## src/rtl/msk_stall_pkg.sv

```systemverilog
// Shared types for the masked-core randomness stalling controller.
// Exports the controller state enum and watchdog counter sizing.
package msk_stall_pkg;

    typedef enum logic [1:0] {
        WARMUP = 2'd0,
        READY  = 2'd1,
        RUN    = 2'd2,
        ERR    = 2'd3
    } state_t;

    localparam int STALL_TIMEOUT_DEF = 64;

    // Watchdog counter must be able to hold the timeout value itself.
    function automatic int wd_width(input int timeout);
        return $clog2(timeout + 1);
    endfunction

    localparam int WD_W_DEF = $clog2(STALL_TIMEOUT_DEF + 1);

endpackage

```

## src/rtl/msk_stall_chan.sv

```systemverilog
// Per-channel slice: ok term plus consume/refill PRNG run requests.
// Ports: glob, in_run, warmup, need, valid -> ok, use_en, refill_en.
module msk_stall_chan
    import msk_stall_pkg::*;
(
    input  logic glob,
    input  logic in_run,
    input  logic warmup,
    input  logic need,
    input  logic valid,
    output logic ok,
    output logic use_en,
    output logic refill_en
);

    assign ok        = ~need | valid;
    // use_en is qualified by the all-channel ok in the top.
    assign use_en    = glob & in_run & need;
    assign refill_en = glob & (in_run | warmup) & ~valid;

endmodule

```

## src/rtl/msk_rnd_stall_ctrl.sv

```systemverilog
// Stalls a masked core until every needed PRNG channel is valid.
// Ports: clk/pre_syn_rst, glob, start, need/valid -> enables, status.
module msk_rnd_stall_ctrl
    import msk_stall_pkg::*;
#(
    parameter int NCH           = 2,
    parameter int STALL_TIMEOUT = STALL_TIMEOUT_DEF,
    parameter int CNT_W         = 16
) (
    input  logic             clk,
    input  logic             pre_syn_rst,
    input  logic             pre_enable_glob,
    input  logic             pre_data_in_valid,
    input  logic [NCH-1:0]   pre_need_rnd,
    input  logic [NCH-1:0]   rnd_valid_next_enable,
    input  logic             core_in_process,
    output logic             pre_enable_core,
    output logic [NCH-1:0]   pre_enable_run_prng,
    output logic             ready_start_run,
    output logic             data_in_valid,
    output logic [CNT_W-1:0] stall_cnt,
    output logic             err_timeout
);

    localparam int WD_W = wd_width(STALL_TIMEOUT);
    localparam logic [WD_W-1:0] WD_LAST = WD_W'(STALL_TIMEOUT - 1);

    state_t state_q;
    state_t state_d;

    logic [WD_W-1:0] wd_q;
    logic            cip_q;

    logic           glob;
    logic           in_run;
    logic           warmup;
    logic           ok_all;
    logic           stall;
    logic           accept;
    logic           fall;
    logic           timeout;
    logic [NCH-1:0] ok_c;
    logic [NCH-1:0] use_c;
    logic [NCH-1:0] refill_c;

    // Reset also gates every combinational enable.
    assign glob   = pre_enable_glob & ~pre_syn_rst;
    assign in_run = (state_q == RUN);
    assign warmup = (state_q == WARMUP);

    for (genvar c = 0; c < NCH; c++) begin : g_chan
        msk_stall_chan u_chan (
            .glob      (glob),
            .in_run    (in_run),
            .warmup    (warmup),
            .need      (pre_need_rnd[c]),
            .valid     (rnd_valid_next_enable[c]),
            .ok        (ok_c[c]),
            .use_en    (use_c[c]),
            .refill_en (refill_c[c])
        );
    end

    assign ok_all  = &ok_c;
    assign stall   = in_run & glob & ~ok_all;
    assign accept  = (state_q == READY) & glob & pre_data_in_valid;
    // cip_q is cleared on accept, so the first run cycle never ends a run.
    assign fall    = in_run & glob & cip_q & ~core_in_process;
    assign timeout = stall & (wd_q >= WD_LAST);

    // A channel that is stalled runs once for refill only.
    assign pre_enable_run_prng = refill_c | (use_c & {NCH{ok_all}});

    always_comb begin
        state_d         = state_q;
        pre_enable_core = 1'b0;
        ready_start_run = 1'b0;
        unique case (state_q)
            WARMUP: begin
                if (glob && (&rnd_valid_next_enable))
                    state_d = READY;
            end
            READY: begin
                ready_start_run = glob;
                if (accept)
                    state_d = RUN;
            end
            RUN: begin
                pre_enable_core = glob & ok_all;
                if (timeout)
                    state_d = ERR;
                else if (fall)
                    state_d = WARMUP;
            end
            ERR: begin
                state_d = ERR;
            end
            default: begin
                state_d = WARMUP;
            end
        endcase
    end

    always_ff @(posedge clk or posedge pre_syn_rst) begin
        if (pre_syn_rst) begin
            state_q       <= WARMUP;
            data_in_valid <= 1'b0;
            stall_cnt     <= '0;
            err_timeout   <= 1'b0;
            wd_q          <= '0;
            cip_q         <= 1'b0;
        end else begin
            state_q       <= state_d;
            data_in_valid <= accept;
            if (state_d == ERR)
                err_timeout <= 1'b1;
            if (accept)
                stall_cnt <= '0;
            else if (stall && (stall_cnt != '1))
                stall_cnt <= stall_cnt + 1'b1;
            if (accept || (in_run && glob && ok_all))
                wd_q <= '0;
            else if (stall && (wd_q != '1))
                wd_q <= wd_q + 1'b1;
            if (glob)
                cip_q <= in_run & core_in_process;
        end
    end

endmodule

```

## config.mk

```make
export PLATFORM = asap7
export DESIGN_NAME = msk_rnd_stall_ctrl
export DESIGN_NICKNAME = d
export VERILOG_FILES = /design/src/rtl/msk_stall_pkg.sv /design/src/rtl/msk_stall_chan.sv /design/src/rtl/msk_rnd_stall_ctrl.sv
export SDC_FILE = /design/constraint.sdc
export NUM_CORES = 1
export LEC_CHECK = 0
export ABC_AREA = 0
export BUFFER_PORTS_ARGS = -buffer_cell BUFx2_ASAP7_75t_R
export CORE_AREA = 1 1 7.8 8
export CORNER = TC
export CTS_CLUSTER_SIZE = 12
export DETAILED_ROUTE_END_ITERATION = 10
export DIE_AREA = 0 0 8.8 9
export GPL_TIMING_DRIVEN = 0
export PLACE_DENSITY = 0.77
export RECOVER_POWER = 100
export SLEW_MARGIN = 0
export SYNTH_ARGS = -nofsm -noshare
export SYNTH_HDL_FRONTEND = slang
export SYNTH_SLANG_ARGS = --single-unit
```

## constraint.sdc

```tcl
# times in ps, capacitances in fF
create_clock -name clk -period 400 [get_ports clk]
set_input_delay 80 -clock clk [delete_from_list [all_inputs] [get_ports clk]]
set_output_delay 80 -clock clk [all_outputs]
set_load 2 [all_outputs]
```

==> results of run 1 <==
metal layers:
| layer | global-route usage, % | up-vias | wire length [um] |
|---|---|---|---|
| M7 | 0 | - | 0 |
| M1 | - | 698 | - |
| M2 | 15.4 | 998 | 155 |
| M3 | 14.9 | 103 | 223 |
| M6 | 0 | 0 | 0 |
| M4 | 1.77 | 30 | 33 |
| M5 | 2.14 | 0 | 21 |
cell usage after synthesis, types with 2 or more instances:
library cell             count  area share (%)
INVx1_ASAP7_75t_R           32             5.8
DFFASRHQNx1_ASAP7_75t_R     28              44
OR3x1_ASAP7_75t_R           12             4.4
NOR2x1_ASAP7_75t_R          10             3.6
OR4x1_ASAP7_75t_R            9             3.8
AND2x2_ASAP7_75t_R           8             2.9
AO21x1_ASAP7_75t_R           8             2.9
OAI21x1_ASAP7_75t_R          7             3.4
AND3x1_ASAP7_75t_R           6             2.2
AOI21x1_ASAP7_75t_R          5             2.4
OA211x2_ASAP7_75t_R          5             2.4
OA21x2_ASAP7_75t_R           5             2.1
OR5x1_ASAP7_75t_R            5             2.4
AO32x1_ASAP7_75t_R           4             1.9
OR2x2_ASAP7_75t_R            4             1.5
AO31x2_ASAP7_75t_R           3             2.9
NAND2x1_ASAP7_75t_R          3             1.1
BUFx2_ASAP7_75t_R            2            0.60
XOR2x2_ASAP7_75t_R           2             1.3
state kept, by name, summed over array words and instances, names as in the netlist:
name and cells:
wd_q 7, state_q 2, err_timeout 1, cip_q 1, data_in_valid 1, stall_cnt 16
worst paths after layout:
kind	start	to	cells past startpoint
min in group asynchronous	pre_syn_rst	err_timeout$_DFFE_PP0P_	2
max in group asynchronous	pre_syn_rst	stall_cnt[2]$_DFFE_PP0P_	2
worst max-delay path	pre_syn_rst	pre_enable_run_prng[0]	6
worst max register to register	stall_cnt[3]$_DFFE_PP0P_	stall_cnt[0]$_DFFE_PP0P_	6
worst min-delay path	core_in_process	cip_q$_DFFE_PP0P_	2
worst min register to register	stall_cnt[15]$_DFFE_PP0P_	stall_cnt[15]$_DFFE_PP0P_	1
placed cells by master (no fill, tap or decap), types with 5 or more instances in the layout:
cell type	count
TIEHIx1_ASAP7_75t_R	28
OA21x2_ASAP7_75t_R	5
AND2x2_ASAP7_75t_R	8
OR5x1_ASAP7_75t_R	5
AND3x1_ASAP7_75t_R	6
AOI21x1_ASAP7_75t_R	5
OA211x2_ASAP7_75t_R	5
OR4x1_ASAP7_75t_R	10
BUFx2_ASAP7_75t_R	37
OAI21x1_ASAP7_75t_R	7
INVx1_ASAP7_75t_R	31
OR3x1_ASAP7_75t_R	13
AO21x1_ASAP7_75t_R	8
NOR2x1_ASAP7_75t_R	10
DFFASRHQNx1_ASAP7_75t_R	28
through the flow:
stage / total power [uW] / TNS, ps / hold slack, ps / cells / util, %
final: 245 / 0 / 42.5 / 284 / 64.2
after global routing: 256 / 0 / 39.4 / 284 / 64.2
after CTS: 246 / 0 / 41.3 / 284 / 64.4
after detailed placement: 208 / -118 / 60.6 / 280 / 63.6
after global placement: 207 / -101 / 60.2 / 280 / 63.6
after floorplan: 184 / 0 / 57.3 / 200 / -
final cells by class:
type	instances	area (um^2)	share of cell area, %
inverters	32	1.41	4.84
flip-flops and latches	28	10.6	36.3
repair buffers	30	2.19	7.48
clock buffers	4	0.394	1.35
tie cells	28	1.22	4.19
multi-input cells	108	11.7	39.9
well taps	50	1.46	4.99
plain buffers	4	0.292	0.997
critical path, stage by stage:
cell	delay [ps]
BUFx2_ASAP7_75t_R	20
INVx2_ASAP7_75t_R	57
AND4x1_ASAP7_75t_R	60
AND2x2_ASAP7_75t_R	28
AO32x1_ASAP7_75t_R	25
BUFx2_ASAP7_75t_R	22
timing repair:
action / CTS / global route
hold buffers: 0 / 0
resized for setup: 1 / 0
setup endpoints to repair: 3 / 0
logic make-up after synthesis:
| kind of cell | count (synthesis) | synth area share [%] |
|---|---|---|
| AO/OA/AOI/OAI | 43 | 22.1 |
| XOR/XNOR | 3 | 2.05 |
| buffers and inverters | 36 | 7.37 |
| flip-flops | 28 | 44.0 |
| other | 1 | 0.181 |
| AND/OR/NAND/NOR | 62 | 24.3 |
power by group:
part	internal (uW)	switching (uW)	leakage, uW
Combinational	44.7	46.2	0.0156
Clock	16.2	23.5	0.000443
Sequential	89.9	24.5	0.00427
==> reports/metrics.csv, run 1 <==
stage,metric,value,unit
setup_path,Critical Setup Path Class,input pin to primary output,
clock_tree,number of clock sinks,28,
clock_tree,number of buffers added for setup after CTS,0,
synthesis,Mapped Avg Cell Area,0.139,um^2
final_layout,fraction of final layout cells sized beyond drive strength 1,29.5,%
sta,Final Hold Viols,0,
placement,post-place setup slack,-38.1,ps
floorplan,area of the core,45.6,um^2
placement,routability cong.,0.528,
synthesis,Most used DFF post-synth,DFFASRHQNx1_ASAP7_75t_R,
final_layout,antenna diode instance count,0,
floorplan,initial standard-cell utilization of the core,53.0,%
clock_tree,Skew-Pair Late Insertion Delay,51,ps
grt,Total Routing Usage GR,7.05,%
placement,post-detail-place hpwl,335,um
setup_path,Startpoint Class,input pin,
synthesis,sequential-to-total area share from yosys stat,44.0,%
clock_tree,CTS H-Tree Depth,1,
sta,Peak Freq,2660,MHz
synthesis,number of cells produced by synthesis,173,
min_path,path category of the worst min-delay check,input pin to flip-flop,
synthesis,share of flip-flops with an asynchronous set or reset after synthesis,100,%
outcome,status,"finished, final reports clean",
setup_path,R2R setup slack,72,ps
clock_tree,TritonCTS Buffers,3,
final_layout,final net count,244,
sta,fin crit share,94.0,%
final_layout,Finished Cell Area,29.2,um^2
route,DR pass1 iterations,2,
route,antenna-violating nets left,0,
route,average via count per standard cell,6.44,
route,remaining design rule violation count,0,
setup_path,required time reported for the critical path endpoint,320,ps
flow_run,count of max-cap constraint violations,0,
grt,largest net degree at the start of global routing,31,
final_layout,signed area change from the synthesized netlist to the final layout,21.2,%
placement,count of input and output buffers,30,
clock_tree,CTS tree,done,
sta,number of max-slew violations in the final report,0,
floorplan,# rows,25,
clock_tree,clock edge transition at the registers on the reported setup and hold paths,44,ps
sta,Clock Skew,4.60,ps
grt,via count of the first global-routing pass,1742,
power,power per cell area,8380,nW/um^2
grt,sum of overflow across all layers after global routing,0,
sta,worst-case headroom to the max-slew limit,60.8,%
route,total detailed-routing wirelength,434,um
route,vias post-DR,1829,
route,post-DR wirelength/cell,1.53,um
floorplan,width of the chip,8.80,um
setup_path,Critical Path AT,296,ps
floorplan,overall die area,79.2,um^2
clock_tree,Clk Tree Root Cell,BUFx2_ASAP7_75t_R,
sta,slack of the critical path,24.0,ps
sta,count of final setup violators,0,
setup_path,kind of capture point of the worst setup path,primary output,
synthesis,number of library cell types mapped by synthesis,34,
synthesis,Post-Synthesis Cell Area,24.1,um^2
clock_tree,"buffers from clock root to sink, at most",2,
power,P_leak,0.0203,uW
placement,instance area at placement,29.0,um^2
synthesis,Synth Warn #,1,
sta,min Tclk post-route,376,ps
sta,RSZ-0062 raised after global routing,false,
grt,first-pass GRT wire length,729,um
sta,slew at the pin with the worst max-slew slack,126,ps
floorplan,IO Pins,31,
final_layout,Filler cells,263,
floorplan,Die Y,9,um
synthesis,count of state elements after synthesis,28,
route,drt initial violations,48,
setup_path,largest driver fanout on the critical path,30,
power,Peak VDD IR,1.91,mV
Note: power is estimated with default switching activity, not from simulation.
==> inputs of run 2 (changes only) <==
--- a/config.mk
+++ b/config.mk
@@ -13,8 +13,7 @@
 export DETAILED_ROUTE_END_ITERATION = 10
 export DIE_AREA = 0 0 8.8 9
 export GPL_TIMING_DRIVEN = 0
-export PLACE_DENSITY = 0.77
-export RECOVER_POWER = 100
+export PLACE_DENSITY = 0.84
 export SLEW_MARGIN = 0
 export SYNTH_ARGS = -nofsm -noshare
 export SYNTH_HDL_FRONTEND = slang
==> reports/metrics.csv, run 2 (same netlist as run 1, synthesis figures left out) <==
stage,metric,value,unit,change
route,M2 WL,169,um,+9.0%
setup_path,required time reported for the critical path endpoint,320,ps,about the same
sta,fin crit share,94.1,%,about the same
placement,count of input and output buffers,30,,unchanged
route,vias post-DR,1834,,+0.27%
floorplan,# rows,25,,unchanged
floorplan,Die Y,9,um,unchanged
clock_tree,Clk Tree Root Cell,BUFx2_ASAP7_75t_R,,
setup_path,dominant cell type by count on the critical path,BUFx2_ASAP7_75t_R,,
route,antenna-violating nets left,0,,unchanged
grt,sum of overflow across all layers after global routing,0,,unchanged
placement,routability cong.,0.524,,-0.83%
final_layout,"commonest non-fill, non-tap cell in the layout",BUFx2_ASAP7_75t_R,,
final_layout,area taken by flip-flops and latches,10.6,um^2,unchanged
grt,via count of the first global-routing pass,1649,,-5.3%
sta,Final Hold Viols,0,,unchanged
clock_tree,CTS H-Tree Depth,1,,unchanged
floorplan,overall die area,79.2,um^2,unchanged
setup_path,largest driver fanout on the critical path,30,,unchanged
power,power per cell area,8110,nW/um^2,-3.1%
power,P_leak,0.0205,uW,+0.92%
route,drt initial violations,26,,-46%
placement,post-detail-place hpwl,327,um,-2.4%
final_layout,antenna diode instance count,0,,unchanged
route,M3 wire length,203,um,-9.0%
route,post-DR wirelength/cell,1.52,um,-0.80%
clock_tree,number of clock sinks,28,,unchanged
setup_path,"Critical Path, Cell by Cell","BUFx2, INVx2, AND4x1, AND2x2, AO32x1, BUFx2",,
setup_path,WP depth,6,,unchanged
final_layout,signed area change from the synthesized netlist to the final layout,21.0,%,
final_layout,flip-flop count of the largest register after layout,16,,unchanged
sta,RSZ-0062 raised after global routing,false,,
setup_path,worst-case reg-to-reg path depth,6,,unchanged
outcome,status,"finished, final reports clean",,
sta,min Tclk post-route,376,ps,+0.249 ps
sta,Clock Skew,5.71,ps,+1.11 ps
setup_path,Setup crit start,pre_syn_rst,,
final_layout,register ranked first by flip-flop count,stall_cnt,,
grt,largest net degree at the start of global routing,31,,unchanged
clock_tree,Skew-Pair Late Insertion Delay,51,ps,about the same
setup_path,peak per-stage delay on the critical path,60,ps,about the same
final_layout,Multi-input gate area,11.7,um^2,+0.25%
final_layout,final net count,244,,unchanged
final_layout,Finished Cell Area,29.2,um^2,-0.20%
clock_tree,post-cts hold buffer count,0,,unchanged
floorplan,area of the core,45.6,um^2,unchanged
setup_path,reg-to-reg startpoint,state_q[0]$_DFF_PP0_,,
floorplan,IO Pins,31,,unchanged
clock_tree,"buffers from clock root to sink, at most",2,,unchanged
grt,Total Routing Usage GR,6.97,%,-0.077 points
power,Peak VDD IR,1.58,mV,-18%
route,remaining design rule violation count,0,,unchanged
final_layout,"commonest non-fill, non-tap cells in the layout","BUFx2_ASAP7_75t_R (35), INVx1_ASAP7_75t_R (31), DFFASRHQNx1_ASAP7_75t_R (28), TIEHIx1_ASAP7_75t_R (28), OR3x1_ASAP7_75t_R (12)",,
setup_path,Reg-to-Reg End,stall_cnt[12]$_DFFE_PP0P_,,
clock_tree,TritonCTS Buffers,3,,unchanged
route,average via count per standard cell,6.48,,+0.63%
sta,count of final setup violators,0,,unchanged
setup_path,worst setup path end,pre_enable_run_prng[1],,
setup_path,Startpoint Class,input pin,,
final_layout,final cell count without fillers,283,,-0.35%
setup_path,Critical Path AT,296,ps,about the same
floorplan,initial standard-cell utilization of the core,53.0,%,unchanged
final_layout,fraction of final layout cells sized beyond drive strength 1,30.0,%,+0.56 points
route,total detailed-routing wirelength,429,um,-1.2%
final_layout,Filler cells,254,,-3.4%
placement,Placed Instances,280,,unchanged
setup_path,kind of capture point of the worst setup path,primary output,,
setup_path,Critical Setup Path Class,input pin to primary output,,
sta,slew at the pin with the worst max-slew slack,128,ps,+2.32 ps
placement,instance area at placement,29.0,um^2,unchanged
sta,worst-case headroom to the max-slew limit,60.1,%,-0.72 points
min_path,path category of the worst min-delay check,input pin to flip-flop,,
setup_path,R2R setup slack,89,ps,+17 ps
route,M4 wirelength from detailed routing,45,um,+36%
sta,number of max-slew violations in the final report,0,,unchanged
floorplan,width of the chip,8.80,um,unchanged
setup_path,cell with the largest stage delay on the worst path,AND4x1_ASAP7_75t_R,,
setup_path,family with the most delay on the worst path,buffers and inverters,,
clock_tree,clock edge transition at the registers on the reported setup and hold paths,43,ps,about the same
sta,Peak Freq,2660,MHz,about the same
final_layout,biggest registers after layout,"stall_cnt (16), wd_q (7), state_q (2)",,
setup_path,Crit path buffers/inverters,3,,unchanged
flow_run,count of max-cap constraint violations,0,,unchanged
grt,first-pass GRT wire length,716,um,-1.8%
route,DR pass1 iterations,2,,unchanged
route,highest metal layer used by the detailed router,M5,,
clock_tree,CTS tree,done,,
## run 2: per-stage QoR
| step | setup TNS [ps] | setup slack, ps | hold slack [ps] | utilization [%] | power [uW] |
|---|---|---|---|---|---|
| final | 0 | 23.7 | 43.9 | 64.1 | 237 |
| after global routing | 0 | 13.4 | 41.9 | 64.1 | 245 |
| after CTS | 0 | 23.1 | 43.1 | 64.1 | 237 |
| after detailed placement | -118 | -38.1 | 59.7 | 63.6 | 208 |
| after global placement | -92.5 | -35.4 | 59.2 | 63.6 | 206 |
| after floorplan | 0 | 24.9 | 57.3 | - | 184 |
## run 2: power breakdown
group	total, uW	internal (uW)	leakage, uW	switching, uW
Clock	31.2	7.91	0.000205	23.3
Combinational	91.5	45.0	0.0160	46.5
Sequential	114	89.9	0.00427	24.2
Total	237	143	0.0205	94.0
## run 2: worst min path at each step
stage,startpoint,endpoint,slack [ps],depth (start not counted)
2_1_floorplan,stall_cnt[15]$_DFFE_PP0P_,stall_cnt[15]$_DFFE_PP0P_,57,1
3_3_place_gp,stall_cnt[15]$_DFFE_PP0P_,stall_cnt[15]$_DFFE_PP0P_,59,1
3_5_place_dp,stall_cnt[15]$_DFFE_PP0P_,stall_cnt[15]$_DFFE_PP0P_,60,1
4_1_cts,core_in_process,cip_q$_DFFE_PP0P_,43,2
5_1_grt,core_in_process,cip_q$_DFFE_PP0P_,42,2
6_report,core_in_process,cip_q$_DFFE_PP0P_,44,2
## run 2: area by class of cell
| class | instances | area share (%) |
|---|---|---|
| flip-flops and latches | 28 | 36.4 |
| tie cells | 28 | 4.20 |
| multi-input cells | 108 | 40.1 |
| well taps | 50 | 4.99 |
| inverters | 32 | 4.85 |
| plain buffers | 4 | 1.30 |
| clock buffers | 3 | 0.749 |
| repair buffers | 30 | 7.49 |
## run 2: what timing repair did
action,CTS,global route
setup buffers,0,0
setup endpoints to repair,3,0
resized for setup,1,0
hold endpoints to repair,0,0
## run 2: metal layers
metal	GRT usage, %	vias up
M1	-	697
M2	16.1	1008
M3	13.3	114
M4	2.55	15
M5	2.19	0
M6	0	0
M7	0	-
